[config.mk]
export PLATFORM = asap7
export DESIGN_NAME = raw_window_3x3_flat
export DESIGN_NICKNAME = d
export VERILOG_FILES = /design/src/rtl/raw_window_3x3_pkg.sv /design/src/rtl/raw_window_3x3_if.sv /design/src/rtl/raw_line_ram.sv /design/src/rtl/raw_window_3x3.sv /design/src/flat_wrapper.sv
export SDC_FILE = /design/constraint.sdc
export NUM_CORES = 1
export LEC_CHECK = 0
export BUFFER_PORTS_ARGS = -buffer_cell BUFx2_ASAP7_75t_R
export CAP_MARGIN = 20
export CORE_MARGIN = 1
export CORE_UTILIZATION = 28
export CORNER = BC
export DETAILED_ROUTE_END_ITERATION = 16
export HOLD_SLACK_MARGIN = 12.0
export SYNTH_ARGS = -nofsm -noshare
export SYNTH_HDL_FRONTEND = slang
export SYNTH_SLANG_ARGS = --single-unit
[constraint.sdc]
# times in ps, capacitances in fF
create_clock -name clk_in -period 202 [get_ports clk_in]
set_input_delay 50.5 -clock clk_in [delete_from_list [all_inputs] [get_ports clk_in]]
set_output_delay 50.5 -clock clk_in [all_outputs]
set_load 2 [all_outputs]
[src/rtl/raw_window_3x3_pkg.sv]
// Shared constants for the raw 3x3 window generator: default pixel width,
// counter width, tap count and the tap indices consumers rely on.
package raw_window_3x3_pkg;

  localparam int DEF_DATA_WIDTH = 10;
  localparam int CNT_W          = 12;
  localparam int WIN_TAPS       = 9;

  // Tap k = 3*i + j; row i=0 is the oldest line, column j=0 the oldest pixel.
  localparam int TAP_TL     = 0;
  localparam int TAP_TR     = 2;
  localparam int TAP_CENTRE = 4;
  localparam int TAP_BL     = 6;
  localparam int TAP_BR     = 8;

  function automatic int tap_lsb(input int k, input int dw);
    return k * dw;
  endfunction

endpackage

[src/rtl/raw_window_3x3_if.sv]
// Pixel-in / window-out bundle of the raw 3x3 window generator.
// data_valid_in qualifies data_in for one cycle; there is no ready, the
// source never stalls and a window is lost if the consumer cannot take it.
interface raw_window_3x3_if #(parameter int DATA_WIDTH = 10);
  import raw_window_3x3_pkg::*;

  logic                           data_valid_in;
  logic [DATA_WIDTH-1:0]          data_in;
  logic                           win_valid_out;
  logic [WIN_TAPS*DATA_WIDTH-1:0] win_out;
  logic [CNT_W-1:0]               win_row_out;
  logic [CNT_W-1:0]               win_col_out;
  logic                           frame_done_out;

  modport master (
    output data_valid_in, data_in,
    input  win_valid_out, win_out, win_row_out, win_col_out, frame_done_out
  );

  modport slave (
    input  data_valid_in, data_in,
    output win_valid_out, win_out, win_row_out, win_col_out, frame_done_out
  );

endinterface

[src/rtl/raw_line_ram.sv]
// Two-line store packed as one word per column: asynchronous read, synchronous
// write at the same address, so a read in the write cycle returns old data.
module raw_line_ram #(
  parameter int WIDTH = 20,
  parameter int DEPTH = 6,
  parameter int AW    = 3
) (
  input  logic             clk_in,
  input  logic             we,
  input  logic [AW-1:0]    addr,
  input  logic [WIDTH-1:0] wr_data,
  output logic [WIDTH-1:0] rd_data
);

  logic [WIDTH-1:0] mem [DEPTH];

  assign rd_data = mem[addr];

  // Contents are deliberately not reset; stale lines never reach a valid window.
  always_ff @(posedge clk_in) begin
    if (we) mem[addr] <= wr_data;
  end

endmodule

[src/rtl/raw_window_3x3.sv]
// Streaming 3x3 raw neighbourhood generator: raster counters, two-line store
// and a shifting window, emitting one window per pixel with full neighbourhood.
module raw_window_3x3
  import raw_window_3x3_pkg::*;
#(
  parameter int DATA_WIDTH = DEF_DATA_WIDTH,
  parameter int HSIZE      = 6,
  parameter int VSIZE      = 6
) (
  input logic             clk_in,
  input logic             rst_n_in,
  raw_window_3x3_if.slave bus
);

  localparam int AW = (HSIZE > 1) ? $clog2(HSIZE) : 1;
  localparam int DW = DATA_WIDTH;

  logic [CNT_W-1:0]       col, row;
  logic                   last_col, last_row, qual;
  logic [DW-1:0]          lb1_rd, lb2_rd;
  logic [WIN_TAPS*DW-1:0] win_q, win_d;

  assign last_col = (col == CNT_W'(HSIZE - 1));
  assign last_row = (row == CNT_W'(VSIZE - 1));
  assign qual     = bus.data_valid_in && (row >= CNT_W'(2)) && (col >= CNT_W'(2));

  // Each entry holds {row r-2, row r-1}; writing {old r-1, new pixel} ages both lines.
  raw_line_ram #(
    .WIDTH (2 * DW),
    .DEPTH (HSIZE),
    .AW    (AW)
  ) u_line_ram (
    .clk_in  (clk_in),
    .we      (bus.data_valid_in),
    .addr    (col[AW-1:0]),
    .wr_data ({lb1_rd, bus.data_in}),
    .rd_data ({lb2_rd, lb1_rd})
  );

  always_comb begin
    win_d = win_q;
    for (int i = 0; i < 3; i++) begin
      win_d[tap_lsb(3*i,   DW) +: DW] = win_q[tap_lsb(3*i+1, DW) +: DW];
      win_d[tap_lsb(3*i+1, DW) +: DW] = win_q[tap_lsb(3*i+2, DW) +: DW];
    end
    win_d[tap_lsb(TAP_TR, DW) +: DW] = lb2_rd;
    win_d[tap_lsb(5, DW)      +: DW] = lb1_rd;
    win_d[tap_lsb(TAP_BR, DW) +: DW] = bus.data_in;
  end

  always_ff @(posedge clk_in or negedge rst_n_in) begin
    if (!rst_n_in) begin
      col <= '0;
      row <= '0;
    end else if (bus.data_valid_in) begin
      if (last_col) begin
        col <= '0;
        row <= last_row ? '0 : row + CNT_W'(1);
      end else begin
        col <= col + CNT_W'(1);
      end
    end
  end

  // The window shifts on every accepted pixel so it is already primed at column 2.
  always_ff @(posedge clk_in or negedge rst_n_in) begin
    if (!rst_n_in) begin
      win_q              <= '0;
      bus.win_valid_out  <= 1'b0;
      bus.win_row_out    <= '0;
      bus.win_col_out    <= '0;
      bus.frame_done_out <= 1'b0;
    end else begin
      bus.win_valid_out  <= qual;
      bus.frame_done_out <= bus.data_valid_in && last_col && last_row;
      if (bus.data_valid_in) win_q <= win_d;
      if (qual) begin
        bus.win_row_out <= row - CNT_W'(1);
        bus.win_col_out <= col - CNT_W'(1);
      end
    end
  end

  assign bus.win_out = win_q;

endmodule
[src/flat_wrapper.sv]
// flat-port wrapper written by rule: the top's interface ports become plain ports
module raw_window_3x3_flat import raw_window_3x3_pkg::*;
#(
  parameter int DATA_WIDTH = DEF_DATA_WIDTH,
  parameter int HSIZE      = 6,
  parameter int VSIZE      = 6
)
  (clk_in, rst_n_in, bus_data_valid_in, bus_data_in, bus_win_valid_out, bus_win_out, bus_win_row_out, bus_win_col_out, bus_frame_done_out);
  raw_window_3x3_if #(.DATA_WIDTH(DATA_WIDTH)) bus_i ();
  input logic clk_in;
  input logic rst_n_in;
  input wire logic [$bits(bus_i.data_valid_in)-1:0] bus_data_valid_in;
  input wire logic [$bits(bus_i.data_in)-1:0] bus_data_in;
  output wire logic [$bits(bus_i.win_valid_out)-1:0] bus_win_valid_out;
  output wire logic [$bits(bus_i.win_out)-1:0] bus_win_out;
  output wire logic [$bits(bus_i.win_row_out)-1:0] bus_win_row_out;
  output wire logic [$bits(bus_i.win_col_out)-1:0] bus_win_col_out;
  output wire logic [$bits(bus_i.frame_done_out)-1:0] bus_frame_done_out;
  assign bus_i.data_valid_in = bus_data_valid_in;
  assign bus_i.data_in = bus_data_in;
  assign bus_win_valid_out = bus_i.win_valid_out;
  assign bus_win_out = bus_i.win_out;
  assign bus_win_row_out = bus_i.win_row_out;
  assign bus_win_col_out = bus_i.win_col_out;
  assign bus_frame_done_out = bus_i.frame_done_out;
  raw_window_3x3 #(.DATA_WIDTH(DATA_WIDTH), .HSIZE(HSIZE), .VSIZE(VSIZE)) u_core (.clk_in(clk_in), .rst_n_in(rst_n_in), .bus(bus_i));
endmodule
[asap7_excerpts/config.mk]
# Excerpt of asap7/config.mk
# A value set with ?= is a default, which the design's own settings replace.
export DONT_USE_CELLS          = *x1p*_ASAP7* *xp*_ASAP7*
export DONT_USE_CELLS          += SDF* ICG*
export PLACE_DENSITY ?= 0.60
export MIN_ROUTING_LAYER       ?= M2
export MIN_CLK_ROUTING_LAYER   ?= M4
export MAX_ROUTING_LAYER       ?= M7
[asap7_excerpts/tech.lef]
# Excerpt of asap7/lef/asap7_tech_1x_201209.lef
LAYER M1
  TYPE ROUTING ;
  DIRECTION VERTICAL ;
  PITCH 0.036 ;
  WIDTH 0.018 ;
END M1
LAYER M2
  TYPE ROUTING ;
  DIRECTION HORIZONTAL ;
  WIDTH 0.018 ;
  PITCH 0.045 0.036 ;
END M2
LAYER M3
  TYPE ROUTING ;
  DIRECTION VERTICAL ;
  PITCH 0.036 ;
  WIDTH 0.018 ;
END M3
LAYER M4
  TYPE ROUTING ;
  DIRECTION HORIZONTAL ;
  PITCH 0.048 ;
  WIDTH 0.024 ;
END M4
LAYER M5
  TYPE ROUTING ;
  DIRECTION VERTICAL ;
  PITCH 0.048 ;
  WIDTH 0.024 ;
END M5
LAYER M6
  TYPE ROUTING ;
  DIRECTION HORIZONTAL ;
  PITCH 0.064 ;
  WIDTH 0.032 ;
END M6
LAYER M7
  TYPE ROUTING ;
  DIRECTION VERTICAL ;
  PITCH 0.064 ;
  WIDTH 0.032 ;
  TYPE ROUTING ;
  DIRECTION VERTICAL ;
END M7
# Excerpt of asap7/lef/asap7sc7p5t_28_R_1x_220121a.lef
SITE asap7sc7p5t
  CLASS CORE ;
  SIZE 0.054 BY 0.270 ;
END asap7sc7p5t
[asap7_excerpts/setRC.tcl]
# Excerpt of asap7/setRC.tcl
# kohm/um and fF/um, for estimates until the routed wires are extracted.
set_layer_rc -layer M2 -resistance 4.62311E-02 -capacitance 1.84542E-01
set_layer_rc -layer M3 -resistance 3.63251E-02 -capacitance 1.53955E-01
set_layer_rc -layer M4 -resistance 2.03083E-02 -capacitance 1.89434E-01
set_layer_rc -layer M5 -resistance 1.93005E-02 -capacitance 1.71593E-01
set_layer_rc -layer M6 -resistance 1.18619E-02 -capacitance 1.76146E-01
set_layer_rc -layer M7 -resistance 1.25311E-02 -capacitance 1.47030E-01
set_wire_rc -signal -resistance 3.23151E-02 -capacitance 1.73323E-01
set_wire_rc -clock -resistance 5.13971E-02 -capacitance 1.44549E-01
[asap7_excerpts/cells.lib]
/* Excerpt of the cell library that the flow read, with its values unchanged. It holds, for a
   selection of cell families, the type with the most instances after synthesis. It also covers part
   of the worst setup path after synthesis. Delay tables are given for some arcs of that path, cut
   to the rows and columns near its slews and loads. Further tables are examples, with their first
   few index points only. All files have the units and conditions of the first. Everything else is
   left out. */
/* asap7/lib/NLDM/asap7sc7p5t_INVBUF_RVT_FF_nldm_220122.lib.gz */
library (asap7sc7p5t_INVBUF_RVT_FF_nldm_211120) {
  delay_model : table_lookup;
  capacitive_load_unit (1,ff);
  leakage_power_unit : "1pW";
  time_unit : "1ps";
  voltage_unit : "1V";
  nom_temperature : 0;
  nom_voltage : 0.77;
  operating_conditions (PVT_0P77V_0C) {
    process : 1;
    temperature : 0;
    voltage : 0.77;
  }
  lu_table_template (delay_template_7x7_x1) {
    variable_1 : input_net_transition;
    variable_2 : total_output_net_capacitance;
  }
  cell (BUFx2_ASAP7_75t_R) {
    area : 0.0729;
    leakage_power () {
      value : 86.9786;
    }
    pin (Y) {
      direction : output;
      function : "A";
      timing () {
        related_pin : "A";
        timing_sense : positive_unate;
        timing_type : combinational;
        cell_fall (delay_template_7x7_x1) {
          index_1 ("10, 20, 40");
          index_2 ("5.76, 11.52");
          values ( \
            "21.0313, 27.9712", \
            "24.1683, 31.066", \
            "29.1814, 36.1697" \
          );
        }
      }
    }
    pin (A) {
      direction : input;
      capacitance : 0.577042;
    }
  }
  cell (INVx1_ASAP7_75t_R) {
    area : 0.04374;
    leakage_power () {
      value : 32.6162;
    }
    pin (Y) {
      direction : output;
      function : "!A";
    }
    pin (A) {
      direction : input;
      capacitance : 0.683716;
    }
  }
}
/* asap7/lib/NLDM/asap7sc7p5t_OA_RVT_FF_nldm_211120.lib.gz */
library (asap7sc7p5t_OA_RVT_FF_nldm_211120) {
  cell (OA21x2_ASAP7_75t_R) {
    area : 0.10206;
    leakage_power () {
      value : 118.393;
    }
    pin (Y) {
      direction : output;
      function : "(A1 * B) + (A2 * B)";
    }
    pin (A1) {
      direction : input;
      capacitance : 0.618357;
    }
    pin (A2) {
      direction : input;
      capacitance : 0.64849;
    }
    pin (B) {
      direction : input;
      capacitance : 0.636321;
    }
  }
}
/* asap7/lib/NLDM/asap7sc7p5t_SIMPLE_RVT_FF_nldm_211120.lib.gz */
library (asap7sc7p5t_SIMPLE_RVT_FF_nldm_250407) {
  lu_table_template (delay_template_7x7) {
    variable_1 : input_net_transition;
    variable_2 : total_output_net_capacitance;
  }
  cell (NAND2x1_ASAP7_75t_R) {
    area : 0.08748;
    cell_leakage_power : 73.0228;
    leakage_power () {
      value : 73.0228;
    }
    pin (Y) {
      direction : output;
      function : "(!A) + (!B)";
    }
    pin (A) {
      direction : input;
      capacitance : 1.07898;
    }
    pin (B) {
      direction : input;
      capacitance : 1.08055;
    }
  }
  cell (OR5x1_ASAP7_75t_R) {
    area : 0.11664;
    pin (Y) {
      direction : output;
      function : "(A) + (B) + (C) + (D) + (E)";
      timing () {
        related_pin : "C";
        timing_sense : positive_unate;
        timing_type : combinational;
        cell_fall (delay_template_7x7) {
          index_1 ("10, 20");
          index_2 ("0.72, 1.44, 2.88");
          values ( \
            "30.6795, 33.8577, 39.0094", \
            "32.4741, 35.6496, 40.7989" \
          );
        }
      }
      timing () {
        related_pin : "D";
        timing_sense : positive_unate;
        timing_type : combinational;
        cell_fall (delay_template_7x7) {
          index_1 ("10, 20");
          index_2 ("0.72, 1.44");
          values ( \
            "31.9488, 35.1254", \
            "33.6021, 36.7786" \
          );
        }
      }
    }
    pin (A) {
      direction : input;
      capacitance : 0.56734;
    }
    pin (B) {
      direction : input;
      capacitance : 0.522478;
    }
    pin (C) {
      direction : input;
      capacitance : 0.520474;
    }
    pin (D) {
      direction : input;
      capacitance : 0.52088;
    }
    pin (E) {
      direction : input;
      capacitance : 0.561649;
    }
  }
  cell (XOR2x2_ASAP7_75t_R) {
    area : 0.16038;
    pin (Y) {
      direction : output;
      function : "(A * !B) + (!A * B)";
      timing () {
        related_pin : "B";
        timing_sense : non_unate;
        timing_type : combinational;
        cell_rise (delay_template_7x7) {
          index_1 ("5, 10, 20");
          index_2 ("1.44, 2.88");
          values ( \
            "23.7563, 26.3745", \
            "25.3921, 28.0178", \
            "28.3523, 30.9757" \
          );
        }
      }
    }
    pin (A) {
      direction : input;
      capacitance : 0.995826;
    }
    pin (B) {
      direction : input;
      capacitance : 1.08174;
    }
  }
}
/* asap7/lib/NLDM/asap7sc7p5t_SEQ_RVT_FF_nldm_220123.lib */
library (asap7sc7p5t_SEQ_RVT_FF_nldm_220123) {
  lu_table_template (delay_template_7x7) {
    variable_1 : input_net_transition;
    variable_2 : total_output_net_capacitance;
  }
  power_lut_template (passive_power_template_7x1) {
    variable_1 : input_transition_time;
  }
  cell (DFFASRHQNx1_ASAP7_75t_R) {
    area : 0.37908;
    leakage_power () {
      value : 190.671;
    }
    pin (QN) {
      direction : output;
      function : "IQN";
      timing () {
        related_pin : "CLK";
        timing_sense : non_unate;
        timing_type : rising_edge;
        cell_fall (delay_template_7x7) {
          index_1 ("5, 10");
          index_2 ("1.44, 2.88, 5.76");
          values ( \
            "40.4407, 46.7566, 56.3899", \
            "41.9779, 48.2945, 57.9249" \
          );
        }
      }
    }
    pin (CLK) {
      direction : input;
      capacitance : 0.503152;
      internal_power () {
        when : "(!D * !RESETN * !SETN * !QN)";
        rise_power (passive_power_template_7x1) {
          index_1 ("5, 10, 20");
          values ( \
            "0.3345, 0.32966, 0.324972" \
          );
        }
      }
    }
    pin (D) {
      direction : input;
      capacitance : 0.623429;
    }
    pin (RESETN) {
      direction : input;
      capacitance : 0.802909;
    }
    pin (SETN) {
      direction : input;
      capacitance : 1.16446;
    }
    ff (IQN,IQNN) {
      clear : "!SETN";
      clocked_on : "CLK";
      next_state : "!D";
      preset : "!RESETN";
    }
  }
}
# The excerpt's cells in the synthesized netlist
# synth_cells_by_type
cell_type,count,area_um2
NAND2x1,189,16.534
OA21x2,158,16.125
INVx1,155,6.780
DFFASRHQNx1,140,53.071
BUFx2,82,5.978
XOR2x2,13,2.085
OR5x1,6,0.700
types not in the excerpt (28),511,82.115
total,1254,183.387

# Slew, load and delay along the worst setup path after synthesis
# No wires, ideal clock.
# synth_launch
path_kind,register to register
launch_clock_arrival_ps,0.0
# synth_arcs
cell_type,pins,edges,input_slew_ps,output_load_fF,arc_delay_ps
DFFASRHQNx1,CLK -> QN,rise -> fall,0.0,4.06,49.2
BUFx2,A -> Y,fall -> fall,32.4,5.81,27.3
OR5x1,C -> Y,fall -> fall,18.0,1.10,33.8
BUFx2,A -> Y,fall -> fall,13.5,6.18,22.6
OR5x1,D -> Y,fall -> fall,18.3,1.08,34.9
XOR2x2,B -> Y,fall -> rise,13.6,0.62,25.0
# synth_path_end
arrival_ps,192.8
required_time_ps,187.3
setup_slack_ps,-5.5

==> run summary <==
Seq cells post-synth: 260
Via Count: 12100
Data required, critical path: 256 ps
Clk buf depth: 3
CTS Buf Count: 16
GRT busiest layer: M2
Count leader, synth: NAND2x1
Area delta synth->final: 19.5%
Outcome: finished with violations
Peak supply drop: 11.7 mV
Critical Path Fanout Max: 12
Final min period: 205 ps
Ys flop type: DFFASRHQNx1
RSZ-0062 raised after global routing: true
Post-layout util: 0.338
Commonest cells post-synth: NAND2x1 (189), OA21x2 (158), INVx1 (155)
Hold endpoint: u_core.col[1]
Cells after DPL: 1748
Finished layout cell area: 219 sq um
Hold Path Origin: bus_data_valid_in
First-pass GRT wire length: 5.96 mm
Worst stage delay on the critical path: 49 ps
H-tree level count: 1
R2R cell count: 7
WP data arrival: 259 ps
Worst Hold Class: primary input to flip-flop
Mapped Area: 183 sq um
Setup-failing EPs final: 9
Final GP Congestion: 0.548
Sequential fraction of the synthesis area: 0.480
Root buffer cell: BUFx8
Worst-Skew Late Latency: 65 ps
Leading post-synthesis cells by cell area: DFFASRHQNx1 (29%), DFFHQNx1 (19%), NAND2x1 (9.0%)
Number of global-route vias before repair: 10800
CTS tree: done
Core area: 648 sq um
Share of layout cells above drive strength 1: 0.394
Relative slew slack: 0.512
Crit end category: flip-flop
Failing checks: setup timing
DR iter-0 viols: 220
Dpl ws: 0.515 ps
CP most frequent cell: BUFx3
Fmax: 4890 MHz
Final WS setup: -2.67 ps
Yosys top cell by area: DFFASRHQNx1
Die Y: 27.6 um
Input/output buffers: 128
Startpoint Class: flip-flop
GR M3 Demand/Resource: 0.119
DRT antenna net count: 0
Mapped Avg Cell Area: 0.146 sq um
# DRC: 0
Die ar.: 761 sq um
Starting Density: 0.283
Worst path buffer plus inverter count: 4
Ys async rst share: 0.538
Worst-Margin Slew: 156 ps
Clock transition at the registers of the reported paths: 13 ps
MaxCap Viol Count: 0
Worst reg2reg startpoint: u_core.col[0]
Vias per cell: 6.64
Ports: 129
Fin. Hold Viols: 0
Crit path cell chain: BUFx6f, BUFx3, BUFx3, OR3x2, BUFx10, NAND2x1, OA31x2
Final WL: 3.95 mm
Die width: 27.6 um
Skew final: 6.13 ps
M4 Usage GRT: 0.0105
Post-synth top area share: 0.289
Cells after Synth: 1254
Power per cell area: 44500 nW/um^2
Row count: 94
Final clock period utilization by the worst path: 1.01
Routed len/inst: 2.17 um
M2 GRT Util: 0.147
Finished Layout Cells: 1820
Hold Path Stages: 3
TritonRoute pass-1 iters: 4
Worst Path Class, Setup: flip-flop to flip-flop
Ys Warns: 1
Setup slack, reg-to-reg: -3 ps
Ant diodes: 0
Clock sinks: 260
Max-slew violations: 0
Reg-to-Reg End: u_core.u_line_ram.mem[1][15]
Tot GR Track Use: 0.0593
Placed Area: 208 sq um
DP HPWL: 2.73 mm
Final #Nets: 1587
Leak: 121 nW
Filler cell count: 2957
Slowest CP cell: DFFASRHQNx1
Largest net degree at the start of global routing: 62
Congestion Overflow GR: 0
Worst path top cell family by delay: buffers and inverters
Yosys cell types: 35
-- final cells by class --
| class | instances | area (sq um) | share of cell area |
|---|---|---|---|
| repair buffers | 257 | 22.7 | 0.104 |
| flip-flops and latches | 260 | 88.1 | 0.402 |
| well taps | 236 | 6.88 | 0.0314 |
| clock buffers | 22 | 5.95 | 0.0272 |
| tie cells | 140 | 6.12 | 0.0280 |
| clock inverters | 6 | 0.452 | 0.00206 |
| multi-input cells | 743 | 82.0 | 0.374 |
| inverters | 156 | 6.87 | 0.0313 |
-- worst register-to-register path, stage delays in order (launching register included) --
cell	delay, ps
DFFASRHQNx1	49
BUFx6f	20
BUFx3	15
BUFx3	19
OR3x2	33
BUFx10	23
NAND2x1	15
OA31x2	21
-- kinds of logic after synthesis --
logic type,count (synthesis),share of synthesized area
buf+inv,250,0.0770
flops,260,0.480
simple gates,365,0.179
compound gates,343,0.233
xor+xnor,35,0.0306
other cells,1,0.000239
-- flip-flops by register name, indices dropped and copies added (netlist names) --
name and flops:
u_core.bus.win_valid_out 1, u_core.bus.frame_done_out 1, u_core.col 12, u_core.bus.win_row_out 12, u_core.row 12, u_core.bus.win_col_out 12
u_core.u_line_ram.mem 120, u_core.bus.win_out 90
-- worst max-delay path by stage --
stage	from	to	slack (ps)	depth (start not counted)
floorplan	u_core.col[2]	u_core.row[5]	1	5
global placement	bus_data_valid_in	u_core.col[9]	2	6
detailed placement	u_core.row[1]	u_core.row[11]	0.5	4
CTS	u_core.col[0]	u_core.col[9]	0.2	5
global route	u_core.col[0]	u_core.u_line_ram.mem[1][15]	-6	7
finish	u_core.col[0]	u_core.u_line_ram.mem[1][15]	-3	7
-- power breakdown --
part	switching (W)	internal, W
Clock	0.000717	0.000840
Combinational	0.00214	0.00237
Sequential	0.000566	0.00311
-- placed cells by master (no fill, tap or decap), types with 3 or more instances in the layout --
cell,count
OR5x1,6
BUFx16f,14
AO21x1,50
NAND2x1,187
OR3x1,24
AND3x1,15
OAI22x1,5
OR4x1,8
BUFx3,83
AND2x2,36
OA31x2,49
BUFx10,3
OAI21x1,41
AO221x1,6
OR3x2,3
BUFx6f,29
BUFx8,3
NOR2x1,40
XNOR2x2,22
AO222x2,5
AO31x2,5
DFFASRHQNx1,140
TIEHIx1,140
BUFx2,140
INVx1,154
XOR2x2,13
OR2x2,19
AND5x1,4
AOI211x1,5
OA211x2,15
AOI21x1,4
OA21x2,158
INVx2,4
DFFHQNx1,120
AND4x1,9
-- metrics by stage --
step | total power [W] | hold WS, ps | TNS (ps)
finish | 0.00974 | 20.3 | -10.1
global placement | 0.00796 | 38.1 | 0
detailed placement | 0.00798 | 38.5 | 0
global route | 0.0101 | 18.4 | -104
CTS | 0.00956 | 16.1 | 0
floorplan | 0.00709 | 33.6 | 0
-- timing repair --
action | in CTS | in global routing
gates resized for setup | 1 | 28
pin swaps | 0 | 20
hold buffers | 11 | 0
cloned | 0 | 5
setup endpoints to repair | 8 | 37
hold endpoints to repair | 95 | 0
setup buffers | 6 | 22
-- layer usage --
layer	vias to the layer above	wire length (um)
M7	-	0
M6	0	0
M5	0	112
M4	106	279
M3	563	1910
M2	6832	1660
M1	4589	-
Power figures use the tool's default switching activity.
